[config.mk]
export PLATFORM = ihp-sg13g2
export DESIGN_NAME = lcd_dbi_receiver_flat
export DESIGN_NICKNAME = d
export VERILOG_FILES = /design/src/rtl/lcd_dbi_pkg.sv /design/src/rtl/lcd_dbi_receiver_if.sv /design/src/rtl/lcd_bus_sync.sv /design/src/rtl/lcd_dbi_receiver.sv /design/src/flat_wrapper.sv
export SDC_FILE = /design/constraint.sdc
export NUM_CORES = 1
export LEC_CHECK = 0
export BUFFER_PORTS_ARGS = -buffer_cell sg13g2_buf_2
export CAP_MARGIN = 20
export CORE_AREA = 35 35 130 133
export DETAILED_ROUTE_END_ITERATION = 6
export DIE_AREA = 0 0 165 168
export HOLD_SLACK_MARGIN = 0.12
export PLACE_DENSITY_LB_ADDON = 0.3
export RECOVER_POWER = 100
export SYNTH_ARGS = -nofsm -noshare
export SYNTH_HDL_FRONTEND = slang
export SYNTH_HIERARCHICAL = 1
export SYNTH_SLANG_ARGS = --single-unit
[constraint.sdc]
create_clock -name i_clk -period 1.6 [get_ports i_clk]
set_input_delay 0.4 -clock i_clk [delete_from_list [all_inputs] [get_ports i_clk]]
set_output_delay 0.4 -clock i_clk [all_outputs]
set_load 0.05 [all_outputs]
[src/rtl/lcd_dbi_pkg.sv]
// lcd_dbi_pkg: DCS command codes and classifier state encoding for the DBI type B receiver.
package lcd_dbi_pkg;
    localparam logic [7:0] SWRESET = 8'h01;
    localparam logic [7:0] CASET   = 8'h2A;
    localparam logic [7:0] PASET   = 8'h2B;
    localparam logic [7:0] RAMWR   = 8'h2C;
    localparam logic [7:0] RAMWRC  = 8'h3C;

    localparam logic [1:0] IDLE   = 2'd0;
    localparam logic [1:0] PARAM  = 2'd1;
    localparam logic [1:0] PIX_HI = 2'd2;
    localparam logic [1:0] PIX_LO = 2'd3;
endpackage

[src/rtl/lcd_dbi_receiver_if.sv]
// lcd_dbi_receiver_if: 8080 bus pins from the host plus the latch strobes toward framebuffer_writer.
interface lcd_dbi_receiver_if;
    logic        lcd_cs_n;
    logic        lcd_wr_n;
    logic        lcd_rs;
    logic [7:0]  lcd_d;
    logic [7:0]  command;
    logic        command_latch;
    logic [7:0]  param;
    logic        param_latch;
    logic [15:0] rgb565;
    logic        rgb565_latch;
    logic        pixel_drop;

    modport slave (
        input  lcd_cs_n, lcd_wr_n, lcd_rs, lcd_d,
        output command, command_latch, param, param_latch, rgb565, rgb565_latch, pixel_drop
    );
    modport master (
        output lcd_cs_n, lcd_wr_n, lcd_rs, lcd_d,
        input  command, command_latch, param, param_latch, rgb565, rgb565_latch, pixel_drop
    );
endinterface

[src/rtl/lcd_bus_sync.sv]
// lcd_bus_sync: synchronises the 11 bus pins and emits registered byte and CS-release events.
module lcd_bus_sync #(
    parameter int SYNC_STAGES = 2
) (
    input  logic       i_clk,
    input  logic       i_rst_n,
    input  logic       cs_n,
    input  logic       wr_n,
    input  logic       rs,
    input  logic [7:0] d,
    output logic       byte_valid,
    output logic       byte_rs,
    output logic [7:0] byte_data,
    output logic       cs_release
);
    // cs_n and wr_n reset high so an idle bus produces no edge when reset is released
    localparam logic [10:0] RST_V = 11'h600;
    logic [SYNC_STAGES-1:0][10:0] sync;
    logic [10:0] last;
    logic wr_prev, cs_prev;
    assign last = sync[SYNC_STAGES-1];
    always_ff @(posedge i_clk or negedge i_rst_n) begin
        if (!i_rst_n) begin
            sync       <= {SYNC_STAGES{RST_V}};
            wr_prev    <= 1'b1;
            cs_prev    <= 1'b1;
            byte_valid <= 1'b0;
            byte_rs    <= 1'b0;
            byte_data  <= 8'h00;
            cs_release <= 1'b0;
        end else begin
            sync       <= {sync[SYNC_STAGES-2:0], {cs_n, wr_n, rs, d}};
            wr_prev    <= last[9];
            cs_prev    <= last[10];
            byte_valid <= !wr_prev && last[9] && !last[10];
            byte_rs    <= last[8];
            byte_data  <= last[7:0];
            cs_release <= !cs_prev && last[10];
        end
    end
endmodule

[src/rtl/lcd_dbi_receiver.sv]
// lcd_dbi_receiver: classifies synchronised bus bytes into commands, parameters and RGB565 pixels.
module lcd_dbi_receiver
    import lcd_dbi_pkg::*;
#(
    parameter int         SYNC_STAGES    = 2,
    parameter logic [7:0] PIXEL_CMD      = RAMWR,
    parameter logic [7:0] PIXEL_CONT_CMD = RAMWRC
) (
    input logic               i_clk,
    input logic               i_rst_n,
    lcd_dbi_receiver_if.slave bus
);
    logic       byte_valid, byte_rs, cs_release;
    logic [7:0] byte_data;
    logic [1:0] state;
    logic [7:0] hi, command, param;
    logic [15:0] rgb565;
    logic command_latch, param_latch, rgb565_latch, pixel_drop;

    lcd_bus_sync #(.SYNC_STAGES(SYNC_STAGES)) u_sync (
        .i_clk      (i_clk),
        .i_rst_n    (i_rst_n),
        .cs_n       (bus.lcd_cs_n),
        .wr_n       (bus.lcd_wr_n),
        .rs         (bus.lcd_rs),
        .d          (bus.lcd_d),
        .byte_valid (byte_valid),
        .byte_rs    (byte_rs),
        .byte_data  (byte_data),
        .cs_release (cs_release)
    );

    always_ff @(posedge i_clk or negedge i_rst_n) begin
        if (!i_rst_n) begin
            state         <= IDLE;
            hi            <= 8'h00;
            command       <= 8'h00;
            param         <= 8'h00;
            rgb565        <= 16'h0000;
            command_latch <= 1'b0;
            param_latch   <= 1'b0;
            rgb565_latch  <= 1'b0;
            pixel_drop    <= 1'b0;
        end else begin
            command_latch <= 1'b0;
            param_latch   <= 1'b0;
            rgb565_latch  <= 1'b0;
            pixel_drop    <= 1'b0;
            if (byte_valid && !byte_rs) begin
                command       <= byte_data;
                command_latch <= 1'b1;
                pixel_drop    <= state == PIX_LO;
                state         <= (byte_data == PIXEL_CMD || byte_data == PIXEL_CONT_CMD) ? PIX_HI : PARAM;
            end else if (byte_valid && state == PARAM) begin
                param       <= byte_data;
                param_latch <= 1'b1;
            end else if (byte_valid && state == PIX_HI) begin
                hi    <= byte_data;
                state <= PIX_LO;
            end else if (byte_valid && state == PIX_LO) begin
                rgb565       <= {hi, byte_data};
                rgb565_latch <= 1'b1;
                state        <= PIX_HI;
            end else if (cs_release && state == PIX_LO) begin
                // half pixel is lost but the stream mode survives the CS gap
                pixel_drop <= 1'b1;
                state      <= PIX_HI;
            end
        end
    end

    assign bus.command       = command;
    assign bus.command_latch = command_latch;
    assign bus.param         = param;
    assign bus.param_latch   = param_latch;
    assign bus.rgb565        = rgb565;
    assign bus.rgb565_latch  = rgb565_latch;
    assign bus.pixel_drop    = pixel_drop;
endmodule

[src/flat_wrapper.sv]
// flat-port wrapper written by rule: the top's interface ports become plain ports
module lcd_dbi_receiver_flat import lcd_dbi_pkg::*;
#(
    parameter int         SYNC_STAGES    = 2,
    parameter logic [7:0] PIXEL_CMD      = RAMWR,
    parameter logic [7:0] PIXEL_CONT_CMD = RAMWRC
)
  (i_clk, i_rst_n, bus_lcd_cs_n, bus_lcd_wr_n, bus_lcd_rs, bus_lcd_d, bus_command, bus_command_latch, bus_param, bus_param_latch, bus_rgb565, bus_rgb565_latch, bus_pixel_drop);
  lcd_dbi_receiver_if bus_i ();
  input logic i_clk;
  input logic i_rst_n;
  input wire logic [$bits(bus_i.lcd_cs_n)-1:0] bus_lcd_cs_n;
  input wire logic [$bits(bus_i.lcd_wr_n)-1:0] bus_lcd_wr_n;
  input wire logic [$bits(bus_i.lcd_rs)-1:0] bus_lcd_rs;
  input wire logic [$bits(bus_i.lcd_d)-1:0] bus_lcd_d;
  output wire logic [$bits(bus_i.command)-1:0] bus_command;
  output wire logic [$bits(bus_i.command_latch)-1:0] bus_command_latch;
  output wire logic [$bits(bus_i.param)-1:0] bus_param;
  output wire logic [$bits(bus_i.param_latch)-1:0] bus_param_latch;
  output wire logic [$bits(bus_i.rgb565)-1:0] bus_rgb565;
  output wire logic [$bits(bus_i.rgb565_latch)-1:0] bus_rgb565_latch;
  output wire logic [$bits(bus_i.pixel_drop)-1:0] bus_pixel_drop;
  assign bus_i.lcd_cs_n = bus_lcd_cs_n;
  assign bus_i.lcd_wr_n = bus_lcd_wr_n;
  assign bus_i.lcd_rs = bus_lcd_rs;
  assign bus_i.lcd_d = bus_lcd_d;
  assign bus_command = bus_i.command;
  assign bus_command_latch = bus_i.command_latch;
  assign bus_param = bus_i.param;
  assign bus_param_latch = bus_i.param_latch;
  assign bus_rgb565 = bus_i.rgb565;
  assign bus_rgb565_latch = bus_i.rgb565_latch;
  assign bus_pixel_drop = bus_i.pixel_drop;
  lcd_dbi_receiver #(.SYNC_STAGES(SYNC_STAGES), .PIXEL_CMD(PIXEL_CMD), .PIXEL_CONT_CMD(PIXEL_CONT_CMD)) u_core (.i_clk(i_clk), .i_rst_n(i_rst_n), .bus(bus_i));
endmodule
==> results of run 1 <==
-- power breakdown --
| part | internal (uW) | switching [uW] |
|---|---|---|
| Clock | 782 | 515 |
| Sequential | 2890 | 50.3 |
| Combinational | 109 | 262 |
-- cells in the mapped netlist (all sizes together) --
cell,number
o21ai,2
buf,5
nand2,4
dfrbpq,81
nand2b,3
a21oi,1
mux2,41
inv,6
or2,1
nor2b,4
nor2,2
nor4,1
a22oi,1
nor3,1
-- how the worst max path moves through the flow --
stage | to | start | slack [ns] | cells past startpoint
6_report | u_core/bus.param[2] | u_core/u_sync/byte_valid | 0.38 | 4
4_1_cts | u_core/bus.param[7] | u_core/u_sync/byte_valid | 0.44 | 4
5_1_grt | u_core/bus.param[7] | u_core/u_sync/byte_valid | 0.29 | 4
3_5_place_dp | u_core/bus.param[7] | u_core/u_sync/byte_valid | 0.45 | 4
3_3_place_gp | u_core/bus.rgb565[1] | i_rst_n | 0.51 | 3
2_1_floorplan | u_core/hi[1] | u_core/state[1] | 0.75 | 4
-- final cells by class --
| type | count | area, sq um |
|---|---|---|
| Timing Repair Buffer | 75 | 618.7 |
| Inverter | 6 | 32.66 |
| Clock buffer | 17 | 391.9 |
| Fill cell | 389 | 2901 |
| Multi-Input combinational cell | 61 | 941.7 |
| Clock inverter | 15 | 81.65 |
| Sequential cell | 81 | 3968 |
-- cell families (layout without fill, tap and decap cells) --
group / after synthesis / count (layout) / synth area share (%)
AO/OA/AOI/OAI: 4 / 4 / 0.7501
buffers and inverters: 11 / 113 / 3.110
flip-flops: 81 / 81 / 78.19
multiplexers: 41 / 41 / 14.98
AND/OR/NAND/NOR: 16 / 16 / 2.967
-- critical path: stages, from the launching register on --
cell,delay (ns)
sg13g2_dfrbpq_1,0.23
sg13g2_nand2_1,0.11
sg13g2_nor3_1,0.32
sg13g2_buf_1,0.24
sg13g2_mux2_1,0.20
-- flip-flops by register name (all words and copies together) (netlist names) --
name	flops
u_core/u_sync/byte_valid	1
u_core/bus.pixel_drop	1
u_core/bus.rgb565	16
u_core/bus.command	8
u_core/u_sync/byte_data	8
u_core/u_sync/cs_release	1
u_core/bus.param	8
u_core/bus.rgb565_latch	1
u_core/state	2
u_core/hi	8
u_core/u_sync/byte_rs	1
u_core/u_sync/cs_prev	1
u_core/u_sync/wr_prev	1
u_core/u_sync/last	11
u_core/u_sync/sync	11
u_core/bus.command_latch	1
u_core/bus.param_latch	1
-- routing by layer --
metal	track usage (%)	routed length, um
Metal2	10.61	4457
Metal3	5.743	3122
Metal4	0.1426	143
Metal5	0	0
-- metrics by stage --
step / utilization, % / hold WS, ns
finish: 67.53 / 0.1531
global route: 67.53 / 0.1220
CTS: 67.31 / 0.1382
detailed placement: 62.01 / 0.1842
global placement: 62.01 / 0.1836
floorplan: - / 0.1836
==> impl_metrics.csv, run 1 <==
group,metric,value,unit
power,ir_drop,5881,uV
setup_path,reg2reg_setup_slack,0.38,ns
routing,antenna_violating_nets_post_route,0,
routing,detailroute.via_count,1415,
job,maxCapViolations,0,
routing,drt-pass1-iter-count,4,
clock_network,hold_buffers,0,
synth,area_leader_netlist,"sg13g2_dfrbpq_1",
global_routing,grt_start_max_net_pins,17,
synth,netlist_top_cells_area,"sg13g2_dfrbpq_1, sg13g2_mux2_1, sg13g2_mux2_2",
routing,detail_route.iter0.violations,63,
placement,count_of_buffers_inserted_at_the_top_level_ports,48,
sta,clock-skew-final,0.003516,ns
layout,flow.area_growth_from_synthesis,18.91,%
global_routing,via_count_of_the_first_global_routing_pass,1504,
layout,layout.cells.most_common,"sg13g2_dfrbpq_1",
setup_path,r2r_cells,4,
placement,placement.setup.worst_slack,0.4529,ns
sta,final_min_period_over_clock_period,76.36,%
sta,slew_headroom,83.26,%
worst_hold_path,timing.hold.worst_path_depth,1,
sta,setup-violations-final,0,
clock_network,cts_resized,0,
synth,synth.ff_latch_count,81,
floorplanning,core.rowCount,25,
setup_path,regToRegStartpoint,"u_core/u_sync/byte_valid",
placement,placed_area,5541,sq um
floorplanning,chipWidth,165,um
synth,synth_seq_area_share,78.19,%
worst_hold_path,worst_hold_path.endpoint,"u_core/u_sync/sync[1]",
layout,antenna_cells_inserted,0,
clock_network,worstSkewPairLatency,0.33,ns
synth,synth_top_area_share,78.19,%
floorplanning,core_region_area,8936,sq um
clock_network,clock_tree_from_tritoncts,"done",
placement,post-dp-hpwl,6046,um
setup_path,crit_arrival,1.44,ns
layout,final-instance-count-excl-fill,255,
floorplanning,boundaryPins,49,
global_routing,grt_antenna_before_repair,0,
global_routing,grt_first_pass_wirelength,11540,um
clock_network,postCtsSetupBuffers,0,
layout,final_area,6035,sq um
worst_hold_path,min_path_type,"primary input to flop",
sta,period_minus_slack,1.222,ns
sta,grt_setup_unrepaired,"false",
routing,wl_per_cell,30.29,um
power,leakage,0.2261,uW
setup_path,critical_path_class,"flop to flop",
global_routing,globalRouteTotalUtil,4.007,%
clock_network,cts_buffers,17,
sta,fanout_violations,1,
clock_network,cts.htree.levels,4,
worst_hold_path,hold_path.startpoint,"bus_lcd_d[1]",
floorplanning,floorplan.initialDensity,56.79,%
layout,num-nets-final,255,
synth,post_synth_instance_area,5075,sq um
floorplanning,tapcell.inserted,0,
clock_network,clockRootBuffer,"sg13g2_buf_4",
run_status,violations,"fanout limit",
setup_path,critical_path_required,1.81,ns
routing,vias_per_cell,5.549,
sta,finalHoldViolCount,0,
routing,routed_wirelength,7723,um
clock_network,cts_num_sinks,81,
run_status,status,"complete, but fails checks",
setup_path,end_of_the_worst_register_to_register_path,"u_core/bus.param[2]",
power,report.power.total,4607,uW
clock_network,clkTransAtPathRegs,0.03,ns
clock_network,maximum_buffer_depth_of_the_clock_tree,2,
layout,highest_count_cells_in_the_layout_ignoring_fill_and_taps,"sg13g2_dfrbpq_1, sg13g2_buf_1, sg13g2_mux2_1, sg13g2_inv_1, sg13g2_buf_8",
synth,netlist_instances,153,
floorplanning,floorplan.die_area,27720,sq um
synth,synth_fp_nets,166,
setup_path,worstSetupEndpointType,"flop",
floorplanning,die_h,168,um
placement,post-place-cells,217,
sta,final.setup.tns,0,ns
setup_path,start_kind,"flop",
synth,yosysUniqueCellTypes,20,
routing,drcViolationCount,0,
layout,layout-drive-gt1-share,15.29,%
power,cellPowerDensity,763.5,nW/um^2
global_routing,overflow,0,
synth,yosys_warnings,5,
synth,avgSynthCellArea,33.17,sq um
sta,worst_slew_pin_slew,0.4197,ns
placement,gp_congestion,0.5039,
sta,setup_ws,0.3783,ns
sta,drv_slew,0,
setup_path,critical_path_peak_fanout,6,
sta,max_freq,818.5,MHz
Note: power is estimated with default switching activity, not from simulation.
==> run 2: changes to the inputs <==
--- a/config.mk
+++ b/config.mk
@@ -7,9 +7,9 @@
 export LEC_CHECK = 0
 export BUFFER_PORTS_ARGS = -buffer_cell sg13g2_buf_2
 export CAP_MARGIN = 20
-export CORE_AREA = 35 35 130 133
+export CORE_AREA = 35 35 138 141
 export DETAILED_ROUTE_END_ITERATION = 6
-export DIE_AREA = 0 0 165 168
+export DIE_AREA = 0 0 173 176
 export HOLD_SLACK_MARGIN = 0.12
 export PLACE_DENSITY_LB_ADDON = 0.3
 export RECOVER_POWER = 100
==> constraint.sdc (replaced) <==
create_clock -name i_clk -period 1 [get_ports i_clk]
set_input_delay 0.25 -clock i_clk [delete_from_list [all_inputs] [get_ports i_clk]]
set_output_delay 0.25 -clock i_clk [all_outputs]
set_load 0.05 [all_outputs]
==> run 2 against run 1 <==
The run still ends with fanout limit unresolved. Non-clock buffer count increased by 10. Sequential power grew 60%. Worst hold slack better by 0.040 ns. Clock skew about the same. First-iteration DRC count up 16%. Combinational power increased by 76%. Via count grew 4.1%. Clock power is 58% higher. Sequential share of layout area shrank 2.1 points. Critical path depth shrank 3. Setup slack worse by 0.31 ns. Critical endpoint is now bus_param[0]. Highest routed layer unchanged.
==> impl_metrics.csv, run 2 (same netlist as run 1, synthesis figures left out) <==
group,metric,value,unit
placement,placed_area,5654,sq um
global_routing,grt_first_pass_wirelength,12100,um
layout,number_of_flip_flops_in_the_largest_register,16,
setup_path,critical_path_peak_fanout,2,
setup_path,crit_arrival,0.68,ns
clock_network,worstSkewPairLatency,0.33,ns
clock_network,clkTransAtPathRegs,0.03,ns
routing,routed_wirelength,7914,um
power,ir_drop,10940,uV
setup_path,critPathTopFamily,"flip-flops",
routing,vias_per_cell,5.558,
layout,max_flop_register,"u_core/bus.rgb565",
sta,finalHoldViolCount,0,
sta,fanout_violations,1,
global_routing,grt_start_max_net_pins,17,
floorplanning,chipWidth,173,um
routing,drcViolationCount,0,
clock_network,maximum_buffer_depth_of_the_clock_tree,2,
sta,worst_slew_pin_slew,0.2226,ns
global_routing,globalRouteTotalUtil,3.720,%
sta,grt_setup_unrepaired,"false",
layout,multi_input_logic_area,945.3,sq um
sta,slew_headroom,91.12,%
job,maxCapViolations,0,
setup_path,start_kind,"flop",
routing,detail_route.iter0.violations,73,
clock_network,clock_tree_from_tritoncts,"done",
sta,max_freq,1077,MHz
layout,flow.area_growth_from_synthesis,22.88,%
routing,wl_per_cell,29.86,um
sta,final.setup.tns,0,ns
clock_network,postCtsSetupBuffers,0,
setup_path,critical_path_class,"flop to output port",
placement,count_of_buffers_inserted_at_the_top_level_ports,48,
clock_network,clockRootBuffer,"sg13g2_buf_4",
power,cellPowerDensity,1190,nW/um^2
run_status,violations,"fanout limit",
layout,nFillCells,507,
setup_path,critical-path-slowest-cell,"sg13g2_dfrbpq_1",
routing,metal3WireLength,3164,um
sta,setup-violations-final,0,
routing,antenna_violating_nets_post_route,0,
floorplanning,floorplan.initialDensity,48.41,%
setup_path,critical_path_required,0.75,ns
layout,highest_count_cells_in_the_layout_ignoring_fill_and_taps,"sg13g2_dfrbpq_1, sg13g2_buf_2, sg13g2_mux2_1, sg13g2_buf_1, sg13g2_inv_1",
routing,dr_wl_metal4,98,um
layout,final_area,6236,sq um
clock_network,cts_buffers,17,
sta,clock-skew-final,0.003753,ns
floorplanning,core.rowCount,27,
floorplanning,tapcell.inserted,0,
setup_path,timing.critical_path.cells,"buf_2",
routing,drt-pass1-iter-count,4,
worst_hold_path,min_path_type,"flop to flop",
layout,layout.cells.most_common,"sg13g2_dfrbpq_1",
routing,detailroute.via_count,1473,
layout,layout-drive-gt1-share,30.57,%
global_routing,overflow,0,
clock_network,cts.htree.levels,4,
sta,drv_slew,0,
power,leakage,0.3133,uW
layout,utilization_after_layout,59.48,%
layout,sequential_cell_area,3968,sq um
clock_network,cts_num_sinks,81,
sta,final_min_period_over_clock_period,92.89,%
global_routing,via_count_of_the_first_global_routing_pass,1601,
floorplanning,floorplan.die_area,30450,sq um
routing,metal2Wirelength,4651,um
global_routing,grt_antenna_before_repair,0,
floorplanning,die_h,176,um
sta,period_minus_slack,0.9289,ns
setup_path,worstSetupEndpointType,"output port",
setup_path,cp.buffers_inverters,1,
floorplanning,core_region_area,10480,sq um
placement,post-dp-hpwl,6037,um
setup_path,worst_path_largest_cell_delay,0.19,ns
layout,num-nets-final,265,
placement,gp_congestion,0.5031,
floorplanning,boundaryPins,49,
run_status,status,"complete, but fails checks",
power,report.power.total,7421,uW
routing,top_signal_layer_used,"Metal4",
layout,antenna_cells_inserted,0,
[run 2: cell count changes in the layout (fill, tap and decap cells not counted)]
cell,delta
sg13g2_buf_1,-36
sg13g2_buf_2,+40
sg13g2_buf_4,+1
sg13g2_dlygate4sd3_1,+5
sg13g2_nand2_1,-1
sg13g2_nand2_2,+1
[run 2: metal layers]
layer   up-vias  global-route usage, %
Metal3       28                  5.458
Metal1      799                      -
Metal5        -                      0
Metal2      646                  9.937
Metal4        0                      0
[run 2: final timing paths]
kind / cells past startpoint / slack (ns) / to / from
min in group asynchronous: 1 / 0.20 / u_core/u_sync/sync[6] / i_rst_n
max in group asynchronous: 3 / 0.28 / u_core/hi[3] / i_rst_n
max reg2reg: 4 / 0.07 / u_core/hi[3] / u_core/state[1]
min: 0 / 0.19 / u_core/u_sync/byte_data[5] / u_core/u_sync/last[5]
min reg2reg: 0 / 0.19 / u_core/u_sync/byte_data[5] / u_core/u_sync/last[5]
max: 1 / 0.07 / bus_param[0] / u_core/bus.param[0]
[run 2: stage by stage]
stage | hold slack [ns] | worst slack, ns | instances
2_1_floorplan | 0.1836 | 0.1532 | 153
3_3_place_gp | 0.1837 | 0.09972 | 222
3_5_place_dp | 0.1842 | 0.07421 | 222
4_1_cts | 0.1679 | 0.04133 | 265
5_1_grt | 0.1956 | 0.008223 | 265
6_report | 0.1932 | 0.07110 | 265
[run 2: final cells by class]
type	count	share of cell area, %
clock buffer	17	6.285
inverter	6	0.5237
timing repair buffer	85	13.09
multi-input combinational	61	15.16
sequential	81	63.63
clock inverter	15	1.309
[run 2: what timing repair did]
| action | in CTS | in global routing |
|---|---|---|
| hold endpoints to repair | 11 | 0 |
| endpoints found under the setup margin | 0 | 5 |
| resized for setup | 0 | 1 |
| hold buffers | 11 | 0 |
[run 2: power breakdown]
| group | internal (uW) | total, uW | switching, uW |
|---|---|---|---|
| Clock | 1250 | 2060 | 812 |
| Sequential | 4620 | 4710 | 84.3 |
| Combinational | 225 | 652 | 427 |
==> run 3: changes to the inputs <==
--- a/config.mk
+++ b/config.mk
@@ -10,10 +10,8 @@
 export CORE_AREA = 35 35 138 141
 export DETAILED_ROUTE_END_ITERATION = 6
 export DIE_AREA = 0 0 173 176
-export HOLD_SLACK_MARGIN = 0.12
 export PLACE_DENSITY_LB_ADDON = 0.3
 export RECOVER_POWER = 100
 export SYNTH_ARGS = -nofsm -noshare
 export SYNTH_HDL_FRONTEND = slang
-export SYNTH_HIERARCHICAL = 1
 export SYNTH_SLANG_ARGS = --single-unit
==> run 3 against run 2 <==
Critical path depth did not move. The run still ends with fanout limit unresolved. Count of clock-buffer cells in the layout did not move. Highest routed layer unchanged. Die area did not move. Sequential power barely moved. Setup slack got worse by 0.0099 ns. Sequential cell count did not move. Sequential share of layout area rose by 0.71 points. Design area fell by 1.1%. Clock power barely moved. First-iteration DRC count rose by 4.1%. Worst hold slack got worse by 0.17 ns. Largest power group unchanged. Combinational power barely moved.
==> impl_metrics.csv, run 3 <==
group,metric,value,unit
worst_hold_path,hold_path.startpoint,"bus_lcd_wr_n",
sta,finalHoldViolCount,0,
setup_path,start_kind,"flop",
power,leakage,0.3167,uW
routing,detail_route.iter0.violations,76,
synth,ys_dominant_reg_cell,"sg13g2_dfrbpq_1",
layout,layout.cells.most_common,"sg13g2_dfrbpq_1",
synth,synth.cells.most_frequent,"sg13g2_dfrbpq_1, sg13g2_mux2_1, sg13g2_inv_1",
layout,max_flop_register,"u_core.bus.rgb565",
synth,netlist_top_cells_area,"sg13g2_dfrbpq_1, sg13g2_mux2_1, sg13g2_buf_8",
sta,setup_ws,0.06117,ns
floorplanning,core.rowCount,27,
sta,fanout_violations,1,
sta,worst_hold_slack,0.02377,ns
setup_path,end_of_the_worst_register_to_register_path,"u_core.hi[1]",
power,internal_power,6092,uW
clock_network,cts_num_sinks,81,
routing,detailroute.via_count,1464,
global_routing,overflow,0,
worst_hold_path,worst_hold_path.endpoint,"u_core.u_sync.sync[9]",
synth,yosys.cell_count.top_type,"sg13g2_dfrbpq_1",
layout,antenna_cells_inserted,0,
routing,wl_per_cell,30.56,um
layout,flow.area_growth_from_synthesis,23.11,%
worst_hold_path,min_path_type,"primary input to flop",
floorplanning,die_h,176,um
setup_path,cp.buffers_inverters,1,
clock_network,maximum_buffer_depth_of_the_clock_tree,2,
power,power.share.combinational,8.7,%
synth,post_synth_instance_area,5010,sq um
layout,highest_count_cells_in_the_layout_ignoring_fill_and_taps,"sg13g2_dfrbpq_1, sg13g2_buf_2, sg13g2_mux2_1, sg13g2_inv_1, sg13g2_buf_1",
layout,final-instance-count-excl-fill,257,
floorplanning,floorplan.initialDensity,47.78,%
layout,layout-drive-gt1-share,26.85,%
floorplanning,chipWidth,173,um
sta,grt_setup_unrepaired,"false",
placement,post-dp-hpwl,6040,um
routing,routed_wirelength,7854,um
floorplanning,core_region_area,10480,sq um
setup_path,critical_path_required,0.75,ns
layout,num-nets-final,257,
setup_path,regToRegStartpoint,"u_core.state[1]",
routing,drcViolationCount,0,
setup_path,timing.critical_path.cells,"buf_2",
synth,yosysUniqueCellTypes,20,
clock_network,clkTransAtPathRegs,0.03,ns
setup_path,critical_path_peak_fanout,2,
placement,placement.setup.worst_slack,0.06896,ns
sta,final.setup.tns,0,ns
global_routing,grt_antenna_before_repair,0,
routing,antenna_violating_nets_post_route,0,
placement,count_of_buffers_inserted_at_the_top_level_ports,48,
global_routing,via_count_of_the_first_global_routing_pass,1566,
floorplanning,tapcell.inserted,0,
setup_path,worstSetupEndpointType,"output port",
sta,setup-violations-final,0,
setup_path,reg2reg_setup_slack,0.07,ns
setup_path,r2r_cells,4,
sta,max_freq,1065,MHz
floorplanning,boundaryPins,49,
job,maxCapViolations,0,
sta,final_min_period_over_clock_period,93.88,%
clock_network,clockRootBuffer,"sg13g2_buf_4",
setup_path,worst_path_largest_cell_delay,0.20,ns
synth,area_leader_netlist,"sg13g2_dfrbpq_1",
global_routing,grt_start_max_net_pins,17,
power,p_clk_share,27.9,%
synth,synth.ff_latch_count,81,
run_status,status,"complete, but fails checks",
run_status,violations,"fanout limit",
clock_network,cts.htree.levels,4,
power,ir_drop,8880,uV
synth,avgSynthCellArea,33.18,sq um
sta,clock-skew-final,0.003494,ns
power,power.switching,1338,uW
worst_hold_path,timing.hold.worst_path_depth,2,
global_routing,globalRouteTotalUtil,3.666,%
placement,gp_congestion,0.5247,
clock_network,cts_resized,0,
sta,drv_slew,0,
setup_path,critical_path_class,"flop to output port",
global_routing,grt_first_pass_wirelength,11920,um
clock_network,clock_tree_from_tritoncts,"done",
floorplanning,floorplan.die_area,30450,sq um
synth,netlist_instances,151,
sta,slew_headroom,91.06,%
power,seq_power_share,63.3,%
sta,period_minus_slack,0.9388,ns
power,sw_frac_of_total,18.01,%
synth,yosys_warnings,1,
synth,synth_seq_area_share,79.21,%
setup_path,crit_arrival,0.69,ns
layout,number_of_flip_flops_in_the_largest_register,16,
routing,drt-pass1-iter-count,4,
setup_path,critPathTopFamily,"flip-flops",
power,cellPowerDensity,1205,nW/um^2
sta,worst_slew_pin_slew,0.2240,ns
placement,post-place-cells,215,
clock_network,cts_buffers,17,
clock_network,worstSkewPairLatency,0.33,ns
routing,vias_per_cell,5.696,
synth,synth_fp_nets,164,
synth,synth_top_area_share,79.21,%
setup_path,critical-path-slowest-cell,"sg13g2_dfrbpq_1",
==> run 3: area by class of cell <==
class / instances / area (sq um)
Sequential cell: 81 / 3968
Clock buffer: 17 / 391.9
Inverter: 6 / 32.66
Multi-Input combinational cell: 59 / 923.5
Timing Repair Buffer: 79 / 769.3
Fill cell: 508 / 4316
Clock inverter: 15 / 81.65
==> run 3: power by group through the flow <==
| stage | sequential, uW | clock, uW | combinational [uW] |
|---|---|---|---|
| after floorplan | 5010 | 0 | 108 |
| after global placement | 4740 | 0 | 638 |
| after detailed placement | 4750 | 0 | 653 |
| after CTS | 4710 | 2120 | 680 |
| after global routing | 4720 | 2240 | 690 |
| final | 4710 | 2080 | 649 |
==> run 3: how the worst max path moves through the flow <==
stage,end,slack [ns],cells after the start,startpoint
floorplan,u_core.hi[5],0.18,4,u_core.state[1]
global placement,u_core.bus.rgb565[5],0.09,3,u_core.u_sync.byte_valid
detailed placement,u_core.bus.rgb565[0],0.07,3,u_core.u_sync.byte_valid
CTS,bus_param[2],0.04,1,u_core.bus.param[2]
global route,u_core.bus.rgb565[13],0.002,3,u_core.u_sync.byte_valid
finish,bus_param[4],0.06,1,u_core.bus.param[4]
==> run 3: routing by layer <==
layer   global-route usage [%]  routed length [um]  up-vias
Metal4                 0.04320                 162        0
Metal3                   5.715                3368       22
Metal1                       -                   -      782
Metal2                   9.317                4324      660
Metal5                       0                   0        -
==> run 3: stage by stage <==
step	area (sq um)	utilization, %	power, uW
finish	6167	58.83	7431
floorplan	5010	-	5115
CTS	6207	59.21	7510
global placement	5587	53.29	5378
global route	6167	58.83	7652
detailed placement	5587	53.29	5403
==> run 3: logic make-up after synthesis <==
group	after synthesis	share of synthesized area, %
flip-flops	81	79.21
multiplexers	40	14.49
buffers and inverters	11	2.354
AND/OR/NAND/NOR	15	3.079
AO/OA/AOI/OAI	4	0.8693
==> run 3: timing repair <==
action / CTS / global route
setup buffers: 0 / 0
hold endpoints to repair: 9 / 1
hold buffers: 9 / 1
